<file path="src/rtl/jtbubl_sdram_mux.sv">
// rtl/jtbubl_sdram_mux.sv - N-slot cached ROM request arbiter for the single SDRAM read port
module jtbubl_sdram_mux #(
    parameter int                  SLOTS     = 5,
    parameter int                  SAW       = 18,
    parameter logic [SLOTS*22-1:0] OFFSET    = '0,
    parameter bit                  RR        = 1'b0,
    parameter logic [SLOTS-1:0]    BOOT_MASK = SLOTS'(5'h0f)
) (
    input  logic                 clk,
    input  logic                 rst,
    input  logic                 downloading,
    input  logic [SLOTS-1:0]     slot_cs,
    input  logic [SLOTS*SAW-1:0] slot_addr,
    output logic [SLOTS-1:0]     slot_ok,
    output logic [SLOTS*32-1:0]  slot_dout,
    output logic                 sdram_req,
    output logic [21:0]          sdram_addr,
    input  logic                 sdram_ack,
    input  logic                 data_dst,
    input  logic                 data_rdy,
    input  logic [31:0]          data_read,
    output logic                 cpu_start
);
    localparam int IW = (SLOTS > 1) ? $clog2(SLOTS) : 1;

    typedef enum logic [1:0] {IDLE, WAIT_ACK, WAIT_DATA} state_t;

    state_t           state;
    logic [IW-1:0]    gnt;
    logic [IW-1:0]    ptr;
    logic [IW-1:0]    gsel;
    logic [IW-1:0]    gnext;
    logic [SLOTS-1:0] valid;
    logic [SLOTS-1:0] eff_cs;
    logic [SLOTS-1:0] hit;
    logic [SLOTS-1:0] pending;
    logic [SAW-1:0]   tag    [SLOTS];
    logic [SAW-1:0]   addr_a [SLOTS];
    logic [21:0]      off_a  [SLOTS];
    logic [31:0]      dout   [SLOTS];
    logic [21:0]      gsdram;
    logic             unused_dst;

    // Burst start is not needed: data_rdy alone qualifies the read word.
    assign unused_dst = data_dst;

    // Boot slots keep requesting until the CPUs are released.
    assign eff_cs  = slot_cs | (BOOT_MASK & {SLOTS{~cpu_start}});
    assign slot_ok = eff_cs & hit;
    assign pending = eff_cs & ~hit;

    // Unpack per-slot address/offset/data and compare each address with its cached tag.
    always_comb begin
        hit       = '0;
        slot_dout = '0;
        for (int i = 0; i < SLOTS; i++) begin
            addr_a[i] = slot_addr[i*SAW +: SAW];
            off_a[i]  = OFFSET[i*22 +: 22];
            hit[i]    = valid[i] && (tag[i] == addr_a[i]);
            slot_dout[i*32 +: 32] = dout[i];
        end
    end

    // Pick the winning slot: lowest index, or first at/after ptr with wrap in round-robin mode.
    always_comb begin
        logic [IW-1:0] idx;
        gsel = '0;
        idx  = '0;
        for (int k = SLOTS - 1; k >= 0; k--) begin
            idx = RR ? IW'((int'(ptr) + k) % SLOTS) : IW'(k);
            if (pending[idx]) gsel = idx;
        end
        gnext  = (int'(gsel) == SLOTS - 1) ? '0 : gsel + 1'b1;
        gsdram = 22'(addr_a[gsel]) + off_a[gsel];
    end

    // Request FSM, cache fill and boot gate; downloading aborts everything and re-arms the boot.
    always_ff @(posedge clk or posedge rst) begin
        if (rst) begin
            state      <= IDLE;
            gnt        <= '0;
            ptr        <= '0;
            valid      <= '0;
            sdram_req  <= 1'b0;
            sdram_addr <= '0;
            cpu_start  <= 1'b0;
            for (int i = 0; i < SLOTS; i++) begin
                tag[i]  <= '0;
                dout[i] <= '0;
            end
        end else if (downloading) begin
            state     <= IDLE;
            valid     <= '0;
            sdram_req <= 1'b0;
            cpu_start <= 1'b0;
        end else begin
            if (&(slot_ok | ~BOOT_MASK)) cpu_start <= 1'b1;
            case (state)
                IDLE: begin
                    if (|pending) begin
                        gnt         <= gsel;
                        tag[gsel]   <= addr_a[gsel];
                        valid[gsel] <= 1'b0;
                        sdram_addr  <= gsdram;
                        sdram_req   <= 1'b1;
                        state       <= WAIT_ACK;
                        if (RR) ptr <= gnext;
                    end
                end
                WAIT_ACK: begin
                    if (sdram_ack) begin
                        sdram_req <= 1'b0;
                        state     <= WAIT_DATA;
                    end
                end
                WAIT_DATA: begin
                    if (data_rdy) begin
                        dout[gnt]  <= data_read;
                        valid[gnt] <= 1'b1;
                        state      <= IDLE;
                    end
                end
                default: state <= IDLE;
            endcase
        end
    end
endmodule

</file>
<file path="config.mk">
export PLATFORM = ihp-sg13g2
export DESIGN_NAME = jtbubl_sdram_mux
export DESIGN_NICKNAME = d
export VERILOG_FILES = /design/src/rtl/jtbubl_sdram_mux.sv
export SDC_FILE = /design/constraint.sdc
export NUM_CORES = 1
export LEC_CHECK = 0
export BUFFER_PORTS_ARGS = -buffer_cell sg13g2_buf_2
export CORE_MARGIN = 20
export CORE_UTILIZATION = 55
export DETAILED_ROUTE_END_ITERATION = 10
export PLACE_DENSITY = 0.88
export SYNTH_ARGS = -nofsm -noshare
export SYNTH_HDL_FRONTEND = slang
export SYNTH_SLANG_ARGS = --single-unit
</file>
<file path="constraint.sdc">
create_clock -name clk -period 16.5 [get_ports clk]
set_input_delay 1.65 -clock clk [delete_from_list [all_inputs] [get_ports clk]]
set_output_delay 1.65 -clock clk [all_outputs]
set_load 0.005 [all_outputs]
</file>
Yosys cells after proc, flatten, opt, wreduce, memory -nomap -nowiden. Memory sizes are Yosys's and may differ from the RTL's. Index checks and enable logic that the tools add are counted.

Bits in registers: 284. Bits in latches: 0. RAM bits: 0. Memory bits (read-only): 176. Input port bits: 133. Output and inout port bits: 189. Word-level logic and storage cells: 102. Memories: 1.

Memory list: (no name shown) (words 8, bits a word 22, read ports 1, clocked after memory_dff 0, write ports 0, line 74) `gsdram = 22'(addr_a[gsel]) + off_a[gsel];`.

$add $sub $neg: 1. Multiply operators: 0. Divide/modulo/power cells: 0. $lt $le $gt $ge: 8. Eq/ne operators: 10. Shift operators: 0. Multiplexer cells: 35. Bitwise gates (word level): 11. Reduce and logical (&&, ||, !) cells: 20.

Operator list (number): $bwmux W160 (1); $demux W32 S3 (1); $bwmux W90 (1); $eq A18 B18 Y1 (5); $bmux W18 S3 (1); $demux W18 S3 (1); $mux W18 (3); $mux W22 (2); $mux W32 (1); $add A18 B22 Y22 (1); $and A5 B5 Y5 (3); $mux W3 (5); $mux W5 (3); $reduce_and A3 Y1 (5); $not A5 Y5 (2); $pmux W5 S2 (1); $logic_and A1 B1 Y1 (9); $ne A3 B3 Y1 const B (3); $ge A4 B4 Y1 const B (2); $lt A3 B4 Y1 const B (2); $lt A4 B1 Y1 const B (2); $mux W2 (4); $not A3 Y4 (2); $mux W1 (7); 14 further kinds (18).

Logic depth before layout (Yosys ltp). Gate-level depths: netlist of the first run.

Word-level depth: 18. Gate-level depth with buffers: 12. Gate-level depth less buffers: 8.

Least setup slack after synthesis of the first run. OpenSTA, ideal clock, no wires.

Path kind: input-to-output. From: input slot_addr[35]. To: output slot_ok[1]. Arrival: 2.247 ns. Data required time: 14.850 ns. Path slack: 12.603 ns. Stages on the path: 4. Path buffers: 0. Cell sequence: xnor2_1 -> nand4_1 -> or4_1 -> nor4_1.

Longest elaborated chain between the ends: 3.

RTL lines: start, declared (line 13) `input logic [SLOTS*SAW-1:0] slot_addr,`; $eq A18 B18 Y1 (line 59) `hit[i] = valid[i] && (tag[i] == addr_a[i]);`; $logic_and A1 B1 Y1 (line 59); $and A5 B5 Y5 (line 49) `assign slot_ok = eff_cs & hit;`; end, declared (line 14) `output logic [SLOTS-1:0] slot_ok,`.

No other way between the ends.

Worst setup path after layout of the first run.
From: input slot_addr[56]. To: output slot_ok[3].

Same word-level chain as after synthesis.

==> results of run 1 <==
==> cell type report <==
class	count	area [um2]	share of cell area, %
clock buffer	49	2030	7.31
inverter	27	147	0.530
multi-input combinational	654	8160	29.4
sequential	280	13700	49.4
tie	4	29.0	0.105
timing repair buffer	426	3670	13.2
==> critical path: cells and delay by family <==
family / cells / cell delay (ns)
and+or+nand+nor: 4 / 0.74
xor gates and xnor gates: 1 / 0.10
buffers and inverters: 2 / 0.21
==> cell families after synthesis <==
group                  after synthesis  share of synthesized area [%]
AND/OR/NAND/NOR                    225                           8.71
multiplexers                       180                           14.2
other                                1                         0.0315
flip-flops                         280                           59.5
XOR/XNOR                            90                           5.67
buffers and inverters              112                           5.05
AO/OA/AOI/OAI                      159                           6.84
==> layout by cell type, fill, tap and decap left out, types with 2 or more instances in the layout <==
cell        n
nor4_1      8
a221oi_1    2
or2_1       3
a21oi_1    45
nor4_2      5
dfrbpq_1  280
xnor2_1    65
buf_16     40
buf_8       9
xor2_1     25
a21o_1     10
tielo       4
buf_1     110
nor3_1     12
nor2_1     32
nand3_1    25
o21ai_1    62
inv_1      27
a21oi_2     4
nor2b_1     2
buf_2     316
a22oi_1    36
mux2_1    179
and2_1      5
and3_1     17
nand2_1    92
nand4_1    20
==> per-stage QoR <==
| stage | utilization [%] | instance area [um2] |
|---|---|---|
| finish | 67.7 | 27700 |
| global route | 67.7 | 27700 |
| CTS | 67.7 | 27700 |
| detailed placement | 62.8 | 25700 |
| global placement | 62.8 | 25700 |
| floorplan | - | 23100 |
==> per-layer routing <==
layer   routed length (um)  part of all wire (%)  GRT usage [%]
Metal2               28400                    50           29.1
Metal3               27100                    47           20.3
Metal4                1730                   3.0          0.735
Metal5                  29                 0.051              0
==> worst paths after layout <==
| check | endpoint | cells past startpoint | startpoint | slack (ns) |
|---|---|---|---|---|
| min in group asynchronous | slot_dout[2] | 2 | rst | 1.68 |
| setup reg to reg | tag[38] | 12 | tag[89] | 14.10 |
| max in group asynchronous | tag[54] | 8 | rst | 13.39 |
| hold reg to reg | tag[64] | 2 | tag[64] | 0.29 |
| setup / recovery | slot_ok[3] | 7 | slot_addr[56] | 12.14 |
| hold / removal | tag[64] | 2 | tag[64] | 0.29 |
==> sequential cells by signal, indices dropped and copies added, names as in the netlist <==
signal      flops
cpu_start       1
gnt             3
sdram_addr     18
sdram_req       1
slot_dout     160
state           2
tag            90
valid           5
==> power breakdown <==
part	total [mW]	internal, mW	switching [mW]
Sequential	0.993	0.975	0.0185
Clock	0.592	0.391	0.200
Combinational	0.109	0.0547	0.0543
==> results.json, run 1 <==
{
  "outcome": "completed",
  "synth_commonest_cells": "dfrbpq_1, mux2_1, nand2_1",
  "fin_ws_ns": 12.14,
  "min_period_ns": 4.36,
  "cp_slowest_cell": "nor4_2",
  "stdcell_count": 1440,
  "clock-sinks": 280,
  "antenna_found_initial": 0,
  "ys_ff_latch": 280,
  "drv_cap": 0,
  "fill_cells": 1694,
  "nets": 1570,
  "ys_warn_count": 1,
  "core.rowCount": 53,
  "crit_chain": "buf_2 > xnor2_1 > nand4_1 > nor4_2 > nand2_1 > nor2_1 > buf_2",
  "slowest_delay_ns": 0.27,
  "drt-total-wl_mm": 57.2,
  "worst_pin_slew_ns": 0.598,
  "cts_made_buffers": 44,
  "drv_slew": 0,
  "fin_crit_sh_pct": 26.4,
  "die_y_um": 245,
  "ant_nets": 0,
  "drt_first_pass_iters": 5,
  "synth_seq_area_share_pct": 59.5,
  "pwr_density_cell_mw_per_mm2": 61.1,
  "cp.arrival_ns": 2.71,
  "crit_top_cell": "buf_2",
  "synth.area.top_cells": "dfrbpq_1, mux2_1, xnor2_1",
  "power.total_mw": 1.69,
  "path_clk_slew_ns": 0.03,
  "drc_errors": 0,
  "drt-initial-drc-count": 616,
  "cts_resized": 0,
  "whs_ns": 0.290,
  "ys_types": 33,
  "clkLatencyLatePin_ns": 0.31,
  "pin_count": 322,
  "via_per_inst": 6.70,
  "postCtsSetupBuffers": 0,
  "num_antenna_cells": 0,
  "cts_tree": "built",
  "yosysMostFrequentCell": "dfrbpq_1",
  "path_class": "input port to output port",
  "grt_pass1_wl_mm": 82.6,
  "drv_fanout": 0,
  "cts-root-buf": "buf_8",
  "initial_utilization_pct": 56.3,
  "place.gp.congestion": 0.609,
  "required_ns": 14.85,
  "cts-htree-levels": 3,
  "cp-start-kind": "input port",
  "clock_path_buffers": 3,
  "cts_hold_buf": 0,
  "areaGrowthSynthToFinish_pct": 20.4,
  "hpwlAfterDp_mm": 43.9,
  "place_inst": 1391,
  "hold_viol_final": 0,
  "n_tap_cell": 0,
  "yosysTopAreaCell": "dfrbpq_1",
  "portBuffers": 316,
  "layout-drive-gt1-share_pct": 26.0,
  "fp.dieW_um": 245,
  "fmax_mhz": 229,
  "endpoint_kind": "output port",
  "grt_usage_pct": 12.3,
  "tns_ns": 0,
  "rsz0062_at_grt": "false",
  "synth_area_mm2": 0.0230,
  "wl_per_cell_um": 39.8,
  "synth_top_area_share_pct": 59.5,
  "power_leakage_nw": 1060,
  "ir_worst_vdd_mv": 0.555,
  "grt-ovfl-total": 0,
  "grt_max_degree": 9,
  "relSlewSlack_pct": 76.2,
  "syn_inst": 1047,
  "yosys_most_used_dff": "dfrbpq_1",
  "grt_pass1_vias": 10200,
  "pre_cts_slack_ns": 12.14,
  "hold_class": "flop to flop",
  "core_mm2": 0.0410,
  "dieArea_mm2": 0.0599,
  "avgSynthCellArea_um2": 22.0,
  "setup_viol": 0,
  "vias": 9654,
  "worstPathMaxFanout": 3,
  "finalClockSkew_ns": 0.00758
}
Power figures use the tool's default switching activity.
==> run 2, diff against run 1 <==
--- a/config.mk
+++ b/config.mk
@@ -7,9 +7,9 @@
 export LEC_CHECK = 0
 export BUFFER_PORTS_ARGS = -buffer_cell sg13g2_buf_2
 export CORE_MARGIN = 20
-export CORE_UTILIZATION = 55
+export CORE_UTILIZATION = 49
 export DETAILED_ROUTE_END_ITERATION = 10
-export PLACE_DENSITY = 0.88
+export PLACE_DENSITY = 0.83
 export SYNTH_ARGS = -nofsm -noshare
 export SYNTH_HDL_FRONTEND = slang
 export SYNTH_SLANG_ARGS = --single-unit
==> constraint.sdc (replaced) <==
create_clock -name clk -period 3.9 [get_ports clk]
set_input_delay 0.39 -clock clk [delete_from_list [all_inputs] [get_ports clk]]
set_output_delay 0.39 -clock clk [all_outputs]
set_load 0.005 [all_outputs]
==> results.json, run 2 (same netlist as run 1, synthesis figures left out) <==
{
  "outcome": "completed",
  "p_int_mw": 6.01,
  "seq_area_mm2": 0.0137,
  "cts-root-buf": "buf_8",
  "grt_pass1_wl_mm": 81.3,
  "layout-drive-gt1-share_pct": 26.2,
  "relSlewSlack_pct": 71.0,
  "postCtsSetupBuffers": 0,
  "grt_pass1_vias": 9904,
  "cts_tree": "built",
  "wl_metal4_mm": 2.04,
  "vias": 9585,
  "final_common_cell": "buf_2",
  "pwr_density_cell_mw_per_mm2": 258,
  "rsz0062_at_grt": "false",
  "hpwlAfterDp_mm": 44.6,
  "n_tap_cell": 0,
  "ir_worst_vdd_mv": 3.07,
  "power_leakage_nw": 1350,
  "drt-total-wl_mm": 56.5,
  "pin_count": 322,
  "die_y_um": 257,
  "clock_power_share_pct": 34.9,
  "whs_ns": 0.244,
  "worst_pin_slew_ns": 0.728,
  "min_period_ns": 2.54,
  "fill_cells": 2148,
  "power.total_mw": 7.16,
  "drt_first_pass_iters": 5,
  "grt_max_degree": 9,
  "cp.arrival_ns": 2.70,
  "initial_utilization_pct": 50.3,
  "sw_frac_of_total_pct": 16.1,
  "required_ns": 4.06,
  "tns_ns": 0,
  "setup_viol": 0,
  "worstPathMaxFanout": 8,
  "fin_crit_sh_pct": 65.1,
  "clock-sinks": 280,
  "core.rowCount": 56,
  "path_clk_slew_ns": 0.03,
  "cts-htree-levels": 3,
  "drc_errors": 0,
  "hold_class": "input port to flop",
  "cts_made_buffers": 44,
  "cts_resized": 0,
  "ant_nets": 0,
  "finalClockSkew_ns": 0.0111,
  "portBuffers": 316,
  "areaGrowthSynthToFinish_pct": 20.4,
  "fmax_mhz": 394,
  "largest_register_ffs": 160,
  "cts_hold_buf": 0,
  "wirelength_metal2_mm": 26.9,
  "cp-start-kind": "flop",
  "drv_cap": 0,
  "wl_per_cell_um": 39.2,
  "nets": 1570,
  "power_frac_comb_pct": 6.5,
  "antenna_found_initial": 0,
  "fp.dieW_um": 257,
  "clock_path_buffers": 3,
  "clkLatencyLatePin_ns": 0.30,
  "path_class": "flop to flop",
  "endpoint_kind": "flop",
  "drv_fanout": 0,
  "grt_usage_pct": 11.0,
  "grt-ovfl-total": 0,
  "routed-wl-metal3_mm": 27.5,
  "drv_slew": 0,
  "multiInputGateArea_mm2": 0.00816,
  "num_antenna_cells": 0,
  "seqPwrFrac_pct": 58.6,
  "dieArea_mm2": 0.0660,
  "final_cell_mix": "buf_2, dfrbpq_1, mux2_1, buf_1, nand2_1",
  "place.gp.congestion": 0.602,
  "power.switching_mw": 1.15,
  "drt-initial-drc-count": 650,
  "via_per_inst": 6.66,
  "core_mm2": 0.0458,
  "hold_viol_final": 0
}
## run 2: cell types whose count changed in the layout (fill, tap and decap cells not counted)
cell,change
inv_2,+1
inv_1,-1
buf_1,-1
buf_4,+1
## run 2: layout make-up
class                           instances  share of cell area, %
Sequential cell                       280                   49.4
Clock buffer                           49                   7.30
Timing Repair Buffer                  426                   13.2
Inverter                               27                  0.536
Multi-Input combinational cell        654                   29.4
Tie cell                                4                  0.105
## run 2: per-stage QoR
step	utilization, %	cell area [um2]	setup WS (ns)	std cells
after floorplan	-	23100	0.913	1050
after detailed placement	56.1	25700	1.10	1391
after global routing	60.6	27800	1.18	1440
after global placement	56.1	25700	1.09	1391
after CTS	60.6	27800	1.38	1440
final	60.6	27800	1.36	1440
## run 2: power groups by stage
stage | clock network, mW | logic, mW | registers (mW)
final | 2.50 | 0.464 | 4.20
after global routing | 2.61 | 0.501 | 4.21
after CTS | 2.50 | 0.463 | 4.20
after detailed placement | 0 | 0.457 | 4.23
after global placement | 0 | 0.443 | 4.22
after floorplan | 0 | 0.201 | 4.23
## run 2: critical path: stages, from the launching register on
cell and delay [ns]:
dfrbpq_1 0.19, xnor2_1 0.12, nand4_1 0.18, nor4_2 0.27, a21oi_2 0.18, nor4_1 0.50
buf_1 0.30, buf_1 0.20, a22oi_1 0.11, and3_1 0.22, o21ai_1 0.14
## run 2: routing by layer
layer   share of wire [%]  global-route usage [%]  up-vias
Metal4                3.6                   0.583        4
Metal2                 48                    25.2     4630
Metal3                 49                    18.8      301
Metal1                  -                       -     4650
Metal5              0.048                       0        -
## run 2: final timing paths
| check | from | endpoint | slack (ns) | depth (start not counted) |
|---|---|---|---|---|
| max | tag[53] | tag[54] | 1.36 | 10 |
| max reg2reg | tag[53] | tag[54] | 1.36 | 10 |
| max in group asynchronous | rst | tag[19] | 2.47 | 6 |
| min | downloading | state[0] | 0.24 | 2 |
| min in group asynchronous | rst | slot_dout[151] | 0.37 | 2 |
| min reg2reg | tag[23] | tag[23] | 0.29 | 2 |
==> run 3, diff against run 2 <==
--- a/config.mk
+++ b/config.mk
@@ -5,11 +5,12 @@
 export SDC_FILE = /design/constraint.sdc
 export NUM_CORES = 1
 export LEC_CHECK = 0
+export ABC_AREA = 1
 export BUFFER_PORTS_ARGS = -buffer_cell sg13g2_buf_2
 export CORE_MARGIN = 20
-export CORE_UTILIZATION = 49
+export CORE_UTILIZATION = 55
 export DETAILED_ROUTE_END_ITERATION = 10
-export PLACE_DENSITY = 0.83
+export PLACE_DENSITY = 0.87
 export SYNTH_ARGS = -nofsm -noshare
 export SYNTH_HDL_FRONTEND = slang
 export SYNTH_SLANG_ARGS = --single-unit
==> constraint.sdc (replaced) <==
create_clock -name clk -period 2.6 [get_ports clk]
set_input_delay 0.26 -clock clk [delete_from_list [all_inputs] [get_ports clk]]
set_output_delay 0.26 -clock clk [all_outputs]
set_load 0.005 [all_outputs]
==> results.json, run 3 <==
{
  "ir_worst_vdd_mv": 27.0,
  "p_int_mw": 9.36,
  "grt-ovfl-total": 0,
  "yosys_most_used_dff": "dfrbpq_1",
  "pwr_density_cell_mw_per_mm2": 373,
  "synth_seq_area_share_pct": 53.2,
  "place.gp.congestion": 0.584,
  "worstPathMaxFanout": 7,
  "drv_cap": 0,
  "cp.arrival_ns": 2.52,
  "worst_pin_slew_ns": 0.473,
  "drv_slew": 0,
  "hold_path_startpoint": "slot_addr[89]",
  "dieArea_mm2": 0.0658,
  "ys_types": 34,
  "grt_pass1_wl_mm": 102,
  "n_tap_cell": 0,
  "final_cell_mix": "nand2_1, buf_2, dfrbpq_1, o21ai_1, buf_1",
  "rsz0062_at_grt": "false",
  "hold_viol_final": 0,
  "synth.area.top_cells": "dfrbpq_1, nand2_1, o21ai_1",
  "ant_nets": 0,
  "largest_register_ffs": 160,
  "die_y_um": 257,
  "crit_chain": "nor2b_1 > nand2b_1 > nor2_1 > nand3_1 > nor2b_1 > nor2_1 > nor2_2 > nand3_1 > buf_2 > nor2_1 > nor2_1 > nand3_1 > buf_1 > nand2_1 > nand2_1",
  "crit_top_cell": "nor2_1",
  "yosysMostFrequentCell": "nand2_1",
  "fin_crit_sh_pct": 89.6,
  "fmax_mhz": 429,
  "hpwlAfterDp_mm": 54.6,
  "grt_use_metal4_pct": 1.45,
  "cts-root-buf": "buf_8",
  "whs_ns": 0.170,
  "path_class": "flop to flop",
  "worstHoldPathCells": 3,
  "finalClockSkew_ns": 0.00928,
  "syn_inst": 1704,
  "r2r_slack_ns": 0.27,
  "final_common_cell": "nand2_1",
  "fill_cells": 2092,
  "crit_buf_inv": 2,
  "areaGrowthSynthToFinish_pct": 19.4,
  "seqPwrFrac_pct": 57.6,
  "busiest_layer": "Metal2",
  "clock-sinks": 280,
  "synth_top_area_share_pct": 53.2,
  "antenna_found_initial": 0,
  "core_mm2": 0.0457,
  "vias": 13600,
  "synth_area_mm2": 0.0258,
  "cts_hold_buf": 0,
  "clock_path_buffers": 3,
  "reg2reg_depth": 15,
  "grt_usage_pct": 13.6,
  "postCtsSetupBuffers": 0,
  "cts-htree-levels": 3,
  "cts_made_buffers": 44,
  "drt-initial-drc-count": 1024,
  "num_antenna_cells": 0,
  "required_ns": 2.78,
  "metal3_usage_pct": 20.9,
  "ys_ff_latch": 280,
  "cp_slowest_cell": "nand3_1",
  "cts_resized": 0,
  "ys_warn_count": 1,
  "core.rowCount": 56,
  "fp.dieW_um": 257,
  "layout-drive-gt1-share_pct": 23.1,
  "synth_commonest_cells": "nand2_1, dfrbpq_1, o21ai_1",
  "hold_class": "input port to flop",
  "endpoint_kind": "flop",
  "power_frac_comb_pct": 9.5,
  "path_clk_slew_ns": 0.03,
  "avgSynthCellArea_um2": 15.1,
  "outcome": "completed",
  "via_per_inst": 6.33,
  "yosysTopAreaCell": "dfrbpq_1",
  "crit-reg2reg-launch": "valid[0]",
  "portBuffers": 316,
  "initial_utilization_pct": 56.4,
  "hold_end": "tag[17]",
  "cp_top_family": "simple AND/OR/NAND/NOR gates",
  "cp-start-kind": "flop",
  "clock_power_share_pct": 32.9,
  "power.switching_mw": 2.13,
  "drt-total-wl_mm": 69.5,
  "drt_first_pass_iters": 5,
  "grt_max_degree": 9,
  "clkLatencyLatePin_ns": 0.31,
  "cts_tree": "built",
  "grt_pass1_vias": 13100,
  "relSlewSlack_pct": 81.1,
  "rr_endpoint": "sdram_addr[6]",
  "drv_fanout": 0,
  "slowest_delay_ns": 0.31,
  "wl_per_cell_um": 32.3,
  "setup_viol": 0,
  "tns_ns": 0,
  "drc_errors": 0,
  "use_metal2_pct": 33.5,
  "sw_frac_of_total_pct": 18.5,
  "nets": 2283,
  "pin_count": 322,
  "power_leakage_nw": 1160,
  "min_period_ns": 2.33
}
run 3: logic make-up (layout without fill, tap and decap cells):
family                    Yosys count  in the layout  synth area share (%)
buffers and inverters             240            686                  8.36
DFF                               280            280                  53.2
other                               1              4                0.0281
and+or+nand+nor                   921            921                  28.4
AOI/OAI and AO/OA                 227            227                  8.05
xor gates and xnor gates           35             35                  1.97
run 3: power by group through the flow:
stage                     clock network (mW)  logic [mW]  registers [mW]
after floorplan                            0       0.534            6.62
after global placement                     0        1.03            6.63
after detailed placement                   0        1.06            6.64
after CTS                               3.78        1.09            6.61
after global routing                    3.92        1.20            6.63
final                                   3.78        1.09            6.61
run 3: routing by layer:
metal	up-vias	routed length (um)	part of all wire, %
Metal1	6468	-	-
Metal2	6403	32800	47
Metal3	738	30600	44
Metal4	28	5800	8.3
Metal5	-	265	0.38
run 3: how the worst max path moves through the flow:
stage / startpoint / slack (ns) / depth (start not counted) / end
floorplan: rst / 0.91 / 1 / cpu_start
global placement: slot_addr[2] / 0.39 / 14 / tag[29]
detailed placement: slot_addr[2] / 0.29 / 15 / sdram_addr[5]
CTS: valid[0] / 0.34 / 15 / tag[1]
global route: valid[0] / 0.07 / 15 / tag[1]
finish: valid[0] / 0.27 / 15 / sdram_addr[6]
run 3: through the flow:
stage | area (um2) | util [%] | setup WS, ns | total power [mW] | instances
2_1_floorplan | 25800 | - | 0.907 | 7.15 | 1707
3_3_place_gp | 28800 | 62.9 | 0.389 | 7.65 | 2104
3_5_place_dp | 28800 | 62.9 | 0.292 | 7.70 | 2104
4_1_cts | 30800 | 67.3 | 0.339 | 11.5 | 2153
5_1_grt | 30800 | 67.3 | 0.0731 | 11.8 | 2153
6_report | 30800 | 67.3 | 0.269 | 11.5 | 2153
run 3: tightest hold or removal path: stages:
cell     delay, ns
buf_2         0.06
nor3_1        0.05
a21oi_1       0.04
run 3: cell type report:
cell class / count / area (um2) / share of cell area [%]
Sequential cell: 280 / 13700 / 44.5
Multi-Input combinational cell: 1183 / 9910 / 32.2
Timing Repair Buffer: 488 / 4130 / 13.4
Clock buffer: 49 / 2030 / 6.58
Inverter: 149 / 982 / 3.19
Tie cell: 4 / 29.0 / 0.0943
